===== config.mk =====
export PLATFORM = ihp-sg13g2
export DESIGN_NAME = lenet_stage_scheduler
export DESIGN_NICKNAME = d
export VERILOG_FILES = /design/src/rtl/lenet_sched_pkg.sv /design/src/rtl/lenet_stage_slot.sv /design/src/rtl/lenet_stage_scheduler.sv
export SDC_FILE = /design/constraint.sdc
export NUM_CORES = 1
export LEC_CHECK = 0
export ABC_CLOCK_PERIOD_IN_PS = 1440
export BUFFER_PORTS_ARGS = -buffer_cell sg13g2_buf_2
export CAP_MARGIN = 0
export CORE_MARGIN = 17
export CORE_UTILIZATION = 57
export CTS_BUF_LIST = sg13g2_buf_2
export DETAILED_ROUTE_END_ITERATION = 16
export GPL_TIMING_DRIVEN = 0
export PLACE_DENSITY = 0.89
export REMOVE_ABC_BUFFERS = 1
export SYNTH_ARGS = -nofsm -noshare
export SYNTH_HDL_FRONTEND = slang
export SYNTH_SLANG_ARGS = --single-unit

===== constraint.sdc =====
create_clock -name clk -period 1.44 [get_ports clk]
set_clock_uncertainty 0.15 [all_clocks]
set_input_delay 0.072 -clock clk [delete_from_list [all_inputs] [get_ports clk]]
set_output_delay 0.072 -clock clk [all_outputs]
set_load 0.02 [all_outputs]

===== src/rtl/lenet_sched_pkg.sv =====
// Shared types and sizes for the LeNet stage scheduler; no logic of its own.
// Stage indices name the four pipeline registers from image buffer to class-vector output.
package lenet_sched_pkg;

  typedef enum logic [1:0] {ST_IMG, ST_C2, ST_C3, ST_OUT} stage_e;

  localparam int NUM_STAGES  = 4;
  localparam int FRAME_CNT_W = 16;

endpackage


===== src/rtl/lenet_stage_slot.sv =====
// One pipeline stage: occupancy bit plus settle counter, settled SETTLE_CYCLES cycles after load.
// A load restarts the counter even when the stage is being drained in the same cycle.
module lenet_stage_slot #(
  parameter int SETTLE_CYCLES = 4,
  parameter int CNT_W         = $clog2(SETTLE_CYCLES + 2)
) (
  input  logic clk,
  input  logic reset,
  input  logic i_load,
  input  logic i_adv,
  output logic o_occ,
  output logic o_settled
);

  localparam logic [CNT_W-1:0] SAT = CNT_W'(SETTLE_CYCLES);

  logic             r_occ;
  logic [CNT_W-1:0] r_cnt;

  always_ff @(posedge clk) begin
    if (reset) begin
      r_occ <= 1'b0;
      r_cnt <= '0;
    end else if (i_load) begin
      r_occ <= 1'b1;
      r_cnt <= '0;
    end else begin
      if (i_adv) begin
        r_occ <= 1'b0;
      end
      // Saturate so a stalled, settled stage stays settled.
      if (r_occ && (r_cnt != SAT)) begin
        r_cnt <= r_cnt + CNT_W'(1);
      end
    end
  end

  assign o_occ     = r_occ;
  assign o_settled = r_occ && (r_cnt == SAT);

endmodule


===== src/rtl/lenet_stage_scheduler.sv =====
// Load-strobe scheduler for the 4 LeNet stage registers; input-to-out_valid latency 4+3*SETTLE_CYCLES.
// out_ready low stalls stage by stage; in_ready drops only when the image stage is full and not advancing.
module lenet_stage_scheduler
  import lenet_sched_pkg::*;
#(
  parameter int SETTLE_CYCLES = 4,
  parameter int CNT_W         = $clog2(SETTLE_CYCLES + 2)
) (
  input  logic                   clk,
  input  logic                   reset,
  input  logic                   in_valid,
  output logic                   in_ready,
  output logic                   ld_image,
  output logic                   ld_stage2,
  output logic                   ld_stage3,
  output logic                   ld_output,
  output logic                   out_valid,
  input  logic                   out_ready,
  output logic                   busy,
  output logic [FRAME_CNT_W-1:0] frame_count
);

  logic [NUM_STAGES-1:0]  w_occ;
  logic [NUM_STAGES-2:0]  w_settled;
  logic [NUM_STAGES-1:0]  w_adv;
  logic [NUM_STAGES-1:0]  w_load;
  logic                   w_adv_img;
  logic                   w_adv_c2;
  logic                   w_adv_c3;
  logic                   w_adv_out;
  logic                   w_in_ready;
  logic                   w_ld_image;
  logic                   r_occ_out;
  logic [FRAME_CNT_W-1:0] r_frame_cnt;

  // Advance chain resolves from the output back, so a whole stalled pipe can shift in one cycle.
  assign w_adv_out  = r_occ_out && out_ready;
  assign w_adv_c3   = w_settled[ST_C3]  && (!r_occ_out       || w_adv_out);
  assign w_adv_c2   = w_settled[ST_C2]  && (!w_occ[ST_C3]    || w_adv_c3);
  assign w_adv_img  = w_settled[ST_IMG] && (!w_occ[ST_C2]    || w_adv_c2);

  assign w_in_ready = !w_occ[ST_IMG] || w_adv_img;
  assign w_ld_image = in_valid && w_in_ready;

  assign w_adv  = {w_adv_out, w_adv_c3, w_adv_c2, w_adv_img};
  assign w_load = {w_adv_c3, w_adv_c2, w_adv_img, w_ld_image};

  for (genvar k = 0; k < NUM_STAGES - 1; k++) begin : g_slot
    lenet_stage_slot #(
      .SETTLE_CYCLES (SETTLE_CYCLES),
      .CNT_W         (CNT_W)
    ) u_slot (
      .clk       (clk),
      .reset     (reset),
      .i_load    (w_load[k]),
      .i_adv     (w_adv[k]),
      .o_occ     (w_occ[k]),
      .o_settled (w_settled[k])
    );
  end

  assign w_occ[ST_OUT] = r_occ_out;

  always_ff @(posedge clk) begin
    if (reset) begin
      r_occ_out   <= 1'b0;
      r_frame_cnt <= '0;
    end else begin
      if (w_load[ST_OUT]) begin
        r_occ_out <= 1'b1;
      end else if (w_adv[ST_OUT]) begin
        r_occ_out <= 1'b0;
      end
      if (w_adv[ST_OUT]) begin
        r_frame_cnt <= r_frame_cnt + FRAME_CNT_W'(1);
      end
    end
  end

  assign in_ready    = w_in_ready;
  assign ld_image    = w_ld_image;
  assign ld_stage2   = w_adv_img;
  assign ld_stage3   = w_adv_c2;
  assign ld_output   = w_adv_c3;
  assign out_valid   = r_occ_out;
  assign busy        = |w_occ;
  assign frame_count = r_frame_cnt;

endmodule


[Word-level counts from Yosys, hierarchy flattened]
Cells that the tools add are included.
Storage, ports and cells
  bits in registers: 29
  memories kept: 0
  input bits: 4
  output and inout bits: 23
  memory bits (read-only): 0
  memory bits (writable): 0
  latch bits: 0
  logic and storage cells: 53
Cells by class
  div/mod/pow operators: 0
  multiply operators: 0
  eq/ne operators: 6
  magnitude comparators: 0
  reductions and logical operators: 27
  muxes and demuxes: 8
  shift-type cells: 0
  bitwise gates (word level): 0
  add/subtract/negate cells: 4
Operator list (count)
  16-bit by 1-bit adder with 16-bit output, second input constant: 1
  1-bit logical AND: 11
  3-bit by 1-bit adder with 3-bit output, second input constant: 3
  3-bit == test, second input constant: 3
  3-bit inequality test, second input constant: 3
  1-bit two-way mux: 8
  2-bit nonzero test: 4
  2-bit OR reduction: 3
  1-bit zero test: 4
  1-bit logical OR: 4
  4-bit OR reduction: 1

[Longest topological paths before layout]
Gate-level depths: netlist (run 1).
  depth in word-level cells: 10
  mapped depth: 6
  mapped depth without buffers: 4

[Hierarchy]
Synthesis (run 1) repeated with hierarchy kept, for this count alone.
Second synthesis, totals
  cells, all modules: 161
  area, all modules: 2703.4 µm²
By module, submodules not included
  lenet_stage_scheduler: sequential area each 832.8 µm², area each 1636.6 µm², times used 1, cells an instance 98
  lenet_stage_slot: sequential area each 196.0 µm², area each 355.6 µm², times used 3, cells an instance 21

[Worst setup path after synthesis (run 1)]
Ideal clock, no wire load.
  kind: reg-to-output
  start point: register g_slot[0].u_slot.r_occ
  end point: output ld_image
  required time: 1.218 ns
  cell stages (with the launch flop): 5
  path buffers: 0
  data arrival time: 1.112 ns
  setup slack: 0.106 ns
  cells stage by stage: dfrbpq_1 nor2b_1 nand2_1 a221oi_1 and2_1
Between the ends
  cells in the longest elaborated chain, start to end: 4
  elaborated cells between the ends (all ways): 5
  those cells by class: 5 x reduce/logical
RTL lines
  start: declaration: RTL line lenet_stage_slot.sv:17  | logic r_occ;
  start signal: assignment: RTL line lenet_stage_slot.sv:22  | r_occ <= 1'b0;
  start signal: assignment: RTL line lenet_stage_slot.sv:25  | r_occ <= 1'b1;
  start signal: assignment: RTL line lenet_stage_slot.sv:29  | r_occ <= 1'b0;
  1-bit logical AND: RTL line lenet_stage_slot.sv:39  | assign o_settled = r_occ && (r_cnt == SAT);
  1-bit logical AND: RTL line lenet_stage_scheduler.sv:40  | assign w_adv_img = w_settled[ST_IMG] && (!w_occ[ST_C2] || w_adv_c2);
  1-bit logical OR *: RTL line lenet_stage_scheduler.sv:42  | assign w_in_ready = !w_occ[ST_IMG] || w_adv_img;
  named net in_ready: RTL line lenet_stage_scheduler.sv:12  | output logic in_ready,
  1-bit logical AND *: RTL line lenet_stage_scheduler.sv:43  | assign w_ld_image = in_valid && w_in_ready;
  end: declaration: RTL line lenet_stage_scheduler.sv:13  | output logic ld_image,
The timed path passes the listed nets; every way through them passes the cells marked *.

[Worst setup path after layout (run 1)]
  start point: register g_slot[2].u_slot.r_cnt[2]
  end point: output ld_image
Between the ends
  cells in the longest elaborated chain, start to end: 9
RTL lines
  start: declaration: RTL line lenet_stage_slot.sv:18  | logic [CNT_W-1:0] r_cnt;
  start signal: assignment: RTL line lenet_stage_slot.sv:33  | r_cnt <= r_cnt + CNT_W'(1);
  3-bit == test: RTL line lenet_stage_slot.sv:39
  1-bit logical AND: RTL line lenet_stage_slot.sv:39
  1-bit logical AND: RTL line lenet_stage_scheduler.sv:38  | assign w_adv_c3 = w_settled[ST_C3] && (!r_occ_out || w_adv_out);
  1-bit logical OR: RTL line lenet_stage_scheduler.sv:39  | assign w_adv_c2 = w_settled[ST_C2] && (!w_occ[ST_C3] || w_adv_c3);
  1-bit logical AND: RTL line lenet_stage_scheduler.sv:39
  1-bit logical OR: RTL line lenet_stage_scheduler.sv:40
  1-bit logical AND: RTL line lenet_stage_scheduler.sv:40
  1-bit logical OR: RTL line lenet_stage_scheduler.sv:42
  1-bit logical AND: RTL line lenet_stage_scheduler.sv:43
Every way passes these cells.

==> results of run 1 <==
-- power by group through the flow --
stage               clock (uW)  combinational (uW)  sequential, uW
global placement             0                37.4            1110
finish                     310                60.7            1090
detailed placement           0                41.1            1110
global route               357                66.2            1090
floorplan                    0                22.0            1110
CTS                        318                48.6            1090
-- registers in the layout, summed over array words and instances (netlist names) --
register,cells
frame_count,16
out_valid,1
g_slot.u_slot.o_occ,3
g_slot.u_slot.r_cnt,9
-- stage by stage --
stage / hold slack (ps) / worst slack [ps] / total power (uW) / std cells
global placement: 75.6 / -83.6 / 1150 / 201
CTS: 9.35 / 0.886 / 1460 / 230
finish: 21.4 / -38.6 / 1460 / 240
floorplan: -25.3 / 27.9 / 1130 / 175
detailed placement: 79.3 / -17.2 / 1150 / 209
global route: 10.2 / -141 / 1510 / 240
-- layer usage --
layer	vias to the layer above	track usage, %
Metal1	702	-
Metal2	592	19.1
Metal3	45	8.98
Metal4	0	0.323
Metal5	-	0
-- cell type report --
class,count,area [sq um],area share [%]
Clock buffer,9,81.6,2.38
Clock inverter,3,16.3,0.477
Inverter,4,21.8,0.636
Multi-Input combinational cell,113,1190,34.6
Sequential cell,29,1420,41.6
Tie cell,29,210,6.14
Timing Repair Buffer,53,484,14.1
-- final timing paths --
path | startpoint | to | slack [ps]
min | out_ready | frame_count[6] | 20
min reg2reg | frame_count[13] | frame_count[13] | 190
max reg2reg | out_valid | frame_count[9] | 100
max | g_slot[2].u_slot.r_cnt[2] | ld_image | -40
-- cell families (layout without fill, tap and decap cells) --
group / count (synthesis) / after routing / share of synthesized area [%]
buf+inv: 11 / 69 / 2.85
simple gates: 70 / 70 / 24.8
xor+xnor: 16 / 16 / 8.68
other cells: 1 / 29 / 0.271
flops: 29 / 29 / 53.1
mux: 1 / 1 / 0.678
compound gates: 26 / 26 / 9.57
-- what timing repair did --
item,4_1_cts,5_1_grt
hold buffers,4,0
pin swaps,3,4
setup endpoints to repair,7,4
endpoints found under the hold margin,7,0
setup buffers,5,10
resized for setup,1,6
-- worst max-delay path: cells and delay by family, from the launching register on --
kind	cells	cell delay (ps)
flops	1	200
compound gates	1	200
simple gates	3	420
buf+inv	2	220
-- cell usage in the layout, fill, tap and decap left out, drive strengths merged, types with 5 or more instances in the layout --
master   n
nor3     6
nor2    13
nand4    6
nor2b    5
o21ai    5
or3      5
xnor2    6
xor2    10
a21oi   17
buf     58
tiehi   29
inv      7
nand2   10
dfrbpq  29
nand3    9
==> metrics.md, run 1 <==
| Metric | Value |
|---|---|
| Status | `finished with violations` |
| Failing checks | `setup timing` |
| Die height | `102 um` |
| Die W | `102 um` |
| Max-slew violation count | `0` |
| VDD IR max | `0.00352 V` |
| Residual DRC | `0` |
| First-pass GRT wire length | `approximately 7.8 mm` |
| Clock network power share | `21.2%` |
| Root Driver | `buf_2` |
| Top FF cell, synth | `dfrbpq_1` |
| Switch share | `around 15%` |
| Yosys top cell area share | `53.1%` |
| Hold crit path type | `input pin to flop` |
| Max Used Layer | `Metal4` |
| Max-fanout violation count | `0` |
| Largest net degree at the start of global routing | `9` |
| CP Data Required Time | `between 1000 and 1500 ps` |
| Placer Congestion | `around 0.48` |
| P&R area growth vs syn | `28.1%` |
| Unrepaired setup endpoints after global routing | `true` |
| CP Launch Type | `flop` |
| Fillers | `between 150 and 200` |
| Leading area contributor after synthesis | `dfrbpq_1` |
| Initial Util | `61.1%` |
| Share of layout cells above drive strength 1 | `between 10% and 20%` |
| Routed via count | `around 1.3k` |
| Slack of the critical path | `-38.6 ps` |
| DR pass1 iterations | `4` |
| Setup TNS | `-59.6 ps` |
| Post-DRT Antenna Nets | `0` |
| Most common cell in the netlist | `dfrbpq_1` |
| Critical Path End Type | `output pin` |
| Post-DP HPWL | `around 3.5 mm` |
| Final nets | `between 200 and 250` |
| Sequential element share of the synthesized area | `between 50 and 60%` |
| Hold Vio Cnt, Final | `0` |
| Synth warn | `1` |
| Tapcells | `0` |
| Worst Hold Depth | `5` |
| Reg power frac | `74.7%` |
| CP Max Fanout | `4` |
| Full die area | `between 10,000 and 15,000 sq um` |
| Synth cell count leaders | `29 x dfrbpq_1, 17 x a21oi_1, 13 x nor2_1, 10 x nand2_1, 10 x xor2_1` |
| Leakage | `0.0779 uW` |
| Critical path cell sequence | `nor2b_2 -> nand3b_1 -> a221oi_1 -> buf_2 -> and2_1 -> buf_8` |
| Synth Instances | `between 150 and 200` |
| Drt first-iter violations | `between 90 and 100` |
| Crit Path Category | `flop to output pin` |
| CTS tree | `built` |
| Syn_area_per_cell | `approximately 17 sq um` |
| Clk pin slew, worst setup/hold paths | `50 ps` |
| Max Clock Freq | `676 MHz` |
| # rows | `17` |
| Slowest-stage cell, CP | `dfrbpq_2` |
| Total routed wirelength | `5.25 mm` |
| Reg2Reg Depth | `5` |
| Int Pwr | `~1200 uW` |
| Vias in the first global route | `about 1.3k` |
| Slew @ Worst Pin | `295 ps` |
| Synth area leaders | `dfrbpq_1 53%, a21oi_1 5.8%, xor2_1 5.4%, nor2_1 3.5%, xnor2_1 3.3%` |
| Number of synthesized register bits | `29` |
| Max Cap Violations | `0` |
| Total Routing Usage GR | `6.74%` |
| Grt ovf | `0` |
| Drt wl/cell | `around 22 um` |
| Mapped Area | `2670 sq um` |
| PortBufs | `26` |
| Fin crit period | `~1500 ps` |
| Num CTS Buffers | `9` |
| Vias per cell | `around 5.6` |
| PD cells | `around 430 nW/um^2` |
| Final Cycle Share | `103%` |
| Combinational power share | `4.1%` |
| CTS sink cnt | `29` |
| Ant diodes | `0` |
| Initial antenna violation count | `0` |
| Clock tree buffer depth | `2` |
| Worst stage delay on the critical path | `200 ps` |
| Skew-Pair Late Insertion Delay | `roughly 230 ps` |
| I/O pins | `27` |
| Metal4 WL | `between 200 and 250 um` |
| Setup violators final | `3` |
| Post-place instance area | `between 3000 and 4000 sq um` |
| Htree depth | `3` |
| Core Region | `between 4000 and 5000 sq um` |
| Final Util | `between 70% and 80%` |
| Max-slew headroom | `88.2%` |
| Worst Path Arrival | `roughly 1300 ps` |
| WL Metal2 | `3.12 mm` |
| Routed wl Metal3 | `around 1.9 mm` |
| Final instance area | `around 3400 sq um` |
| Yosys cell types | `29` |
| NetSw | `220 uW` |
Power figures use the tool's default switching activity.
==> run 2, diff against run 1 <==
--- a/config.mk
+++ b/config.mk
@@ -6,14 +6,14 @@
 export NUM_CORES = 1
 export LEC_CHECK = 0
 export ABC_CLOCK_PERIOD_IN_PS = 1440
-export BUFFER_PORTS_ARGS = -buffer_cell sg13g2_buf_2
 export CAP_MARGIN = 0
 export CORE_MARGIN = 17
-export CORE_UTILIZATION = 57
+export CORE_UTILIZATION = 59
 export CTS_BUF_LIST = sg13g2_buf_2
 export DETAILED_ROUTE_END_ITERATION = 16
+export DONT_BUFFER_PORTS = 1
 export GPL_TIMING_DRIVEN = 0
-export PLACE_DENSITY = 0.89
+export PLACE_DENSITY = 0.84
 export REMOVE_ABC_BUFFERS = 1
 export SYNTH_ARGS = -nofsm -noshare
 export SYNTH_HDL_FRONTEND = slang
==> run 2 against run 1 <==
The flow still finishes with violations (setup timing). Cell count is 11% lower. Power decreased by 0.48%. Utilization decreased by 3.6 points. Non-clock buffer count is 27 lower. Critical path depth shrank 2. Sequential power is essentially flat. Sequential share of layout area up 3.1 points. Register-to-register slack worse by 50 ps. Clock power rose by 2%. Critical endpoint unchanged. Highest routed layer is now Metal5.
==> metrics.md, run 2 (synthesized netlist as in run 1, its figures left out) <==
| Metric | Value |
|---|---|
| Placer Congestion | `0.473 (-2.2%)` |
| Total Routing Usage GR | `6.72% (-0.018 points)` |
| Status | `finished with violations` |
| Clock tree buffer depth | `2 (unchanged)` |
| Hold_sp | `in_valid` |
| Post-DP HPWL | `3.15 mm (-9.9%)` |
| Final nets | `216 (-11%)` |
| Leakage | `0.0848 uW (+8.9%)` |
| # rows | `17 (unchanged)` |
| Root Driver | `buf_2` |
| CP Launch Type | `flop` |
| Hold crit path type | `input pin to output pin` |
| First-pass GRT wire length | `7.52 mm (-3.3%)` |
| Most common cell after layout, fill and taps aside | `tiehi` |
| Int Pwr | `1230 uW (-0.79%)` |
| Tapcells | `0 (unchanged)` |
| Routed via count | `1,275 (-4.8%)` |
| Share of layout cells above drive strength 1 | `13.6% (-4.7 points)` |
| Final Total Pwr | `1460 uW (-0.48%)` |
| Max Cap Violations | `0 (unchanged)` |
| Die W | `101 um (-1.1%)` |
| Fillers | `182 (+1.1%)` |
| Slew @ Worst Pin | `575 ps (+279 ps)` |
| Ant diodes | `0 (unchanged)` |
| Dpl ws | `-132 ps (-115 ps)` |
| VDD IR max | `0.00478 V (+36%)` |
| Residual DRC | `0 (unchanged)` |
| DR pass1 iterations | `4 (unchanged)` |
| Post-DRT Antenna Nets | `0 (unchanged)` |
| NetSw | `222 uW (+1.3%)` |
| Final Cycle Share | `116% (+13 points)` |
| Setup TNS | `-224 ps (-164 ps)` |
| Clk pin slew, worst setup/hold paths | `50 ps (about the same)` |
| CP Data Required Time | `1220 ps (about the same)` |
| Multi-input logic area | `1200 sq um (+1.5%)` |
| Max FFs per register | `16 (unchanged)` |
| Combinational power share | `3.3% (-0.8 points)` |
| Worst Path Arrival | `1440 ps (+180 ps)` |
| Max-slew headroom | `77.1% (-11 points)` |
| Critical Path End Type | `output pin` |
| Core Region | `4290 sq um (-2.1%)` |
| Skew-Pair Late Insertion Delay | `240 ps (about the same)` |
| Num CTS Buffers | `9 (unchanged)` |
| Critical path cell sequence | `nand2b_2 -> nand3b_1 -> a221oi_1 -> and2_2` |
| Failing checks | `setup timing` |
| Max-fanout violation count | `0 (unchanged)` |
| Storage element area | `1430 sq um (+0.38%)` |
| Reg2Reg Depth | `4 (-1)` |
| Worst path bufs/invs | `0 (-2)` |
| P&R area growth vs syn | `19.6%` |
| Most used cells in the layout excluding fill and tap cells | `29 x tiehi, 24 x dfrbpq_1, 17 x buf_1, 16 x a21oi_1, 14 x buf_2` |
| Hold endpoint | `ld_image` |
| Reg-to-reg setup timing slack | `50 ps (-50 ps)` |
| Setup violators final | `1 (-2)` |
| Largest net degree at the start of global routing | `30 (+21)` |
| Clock network power share | `21.7% (+0.5 points)` |
| Htree depth | `3 (unchanged)` |
| Initial Util | `62.4% (+1.3 points)` |
| I/O pins | `27 (unchanged)` |
| Unrepaired setup endpoints after global routing | `true` |
| Die height | `101 um (-1.1%)` |
| PortBufs | `0 (-100%)` |
| Worst stage delay on the critical path | `500 ps (+300 ps)` |
| Grt ovf | `0 (unchanged)` |
| Full die area | `10,300 sq um (-2.3%)` |
| Reg2reg end | `g_slot[0].u_slot.o_occ` |
| Worst Hold Depth | `1 (-4)` |
| Reg2reg start | `out_valid` |
| Slack of the critical path | `-224 ps (-185 ps)` |
| Slowest-stage cell, CP | `a221oi_1` |
| Drt first-iter violations | `113 (+22%)` |
| CTS sink cnt | `29 (unchanged)` |
| Crit Path Category | `flop to output pin` |
| Total routed wirelength | `5.09 mm (-3.0%)` |
| Reg power frac | `75.0% (+0.3 points)` |
| Hold Vio Cnt, Final | `0 (unchanged)` |
| Vias per cell | `5.99 (+7.3%)` |
| Final Util | `74.6% (-3.6 points)` |
| Switch share | `15.3% (+0.27 points)` |
| Max Clock Freq | `601 MHz (-11%)` |
| CP Max Fanout | `7 (+3)` |
| Min Hold Slack | `84.4 ps (+63.0 ps)` |
| Fin crit period | `1660 ps (+185 ps)` |
| Largest delay contributor family on the critical path | `compound AO/OA/AOI/OAI gates` |
| Drt wl/cell | `23.9 um (+9.3%)` |
| PD cells | `455 nW/um^2 (+6.6%)` |
| Initial antenna violation count | `0 (unchanged)` |
| CTS tree | `built` |
| Max-slew violation count | `0 (unchanged)` |
| Vias in the first global route | `1,163 (-11%)` |
## run 2: layout make-up
| cell class | count | area share, % |
|---|---|---|
| flip-flops and latches | 29 | 44.7 |
| multi-input cells | 113 | 37.7 |
| repair buffers | 26 | 7.32 |
| tie cells | 29 | 6.58 |
| clock buffers | 9 | 2.55 |
| inverters | 4 | 0.681 |
| clock inverters | 3 | 0.510 |
## run 2: timing repair
item	CTS	global route
hold buffers	4	0
setup buffers	10	9
setup endpoints to repair	13	16
gates resized for setup	8	10
pin swaps	5	7
endpoints found under the hold margin	29	0
## run 2: metal layers
metal	track usage (%)	wire length [um]	vias to the layer above
Metal5	0	17	-
Metal4	0.425	263	7
Metal3	9.02	1920	58
Metal2	19.0	2880	562
Metal1	-	-	648
## run 2: metrics by stage
stage | instances | area [sq um]
3_5_place_dp | 178 | 2840
5_1_grt | 213 | 3200
3_3_place_gp | 175 | 2820
2_1_floorplan | 175 | 2820
4_1_cts | 203 | 3100
6_report | 213 | 3200
## run 2: worst register-to-register path, stage delays in order, from the launching register on
cell and delay (ps):
dfrbpq_2 250, nand2b_2 50, nand3b_1 130, a221oi_1 500, a21oi_1 160
## run 2: power groups by stage
stage | registers, uW | logic, uW | clock network, uW
after floorplan | 1110 | 22.0 | 0
after global placement | 1110 | 23.9 | 0
after detailed placement | 1110 | 24.7 | 0
after CTS | 1090 | 39.4 | 325
after global routing | 1090 | 51.7 | 362
final | 1090 | 47.4 | 316
## run 2: worst max path at each step
stage                         start               to  slack [ps]  cells past startpoint
final                     out_valid         ld_image        -220                      4
after global routing      out_valid         ld_image        -330                      4
after CTS                 out_valid         ld_image        -250                      4
after detailed placement  out_valid  frame_count[10]        -130                      5
after global placement    out_valid   frame_count[9]        -170                      4
after floorplan           out_valid  frame_count[10]          30                      4
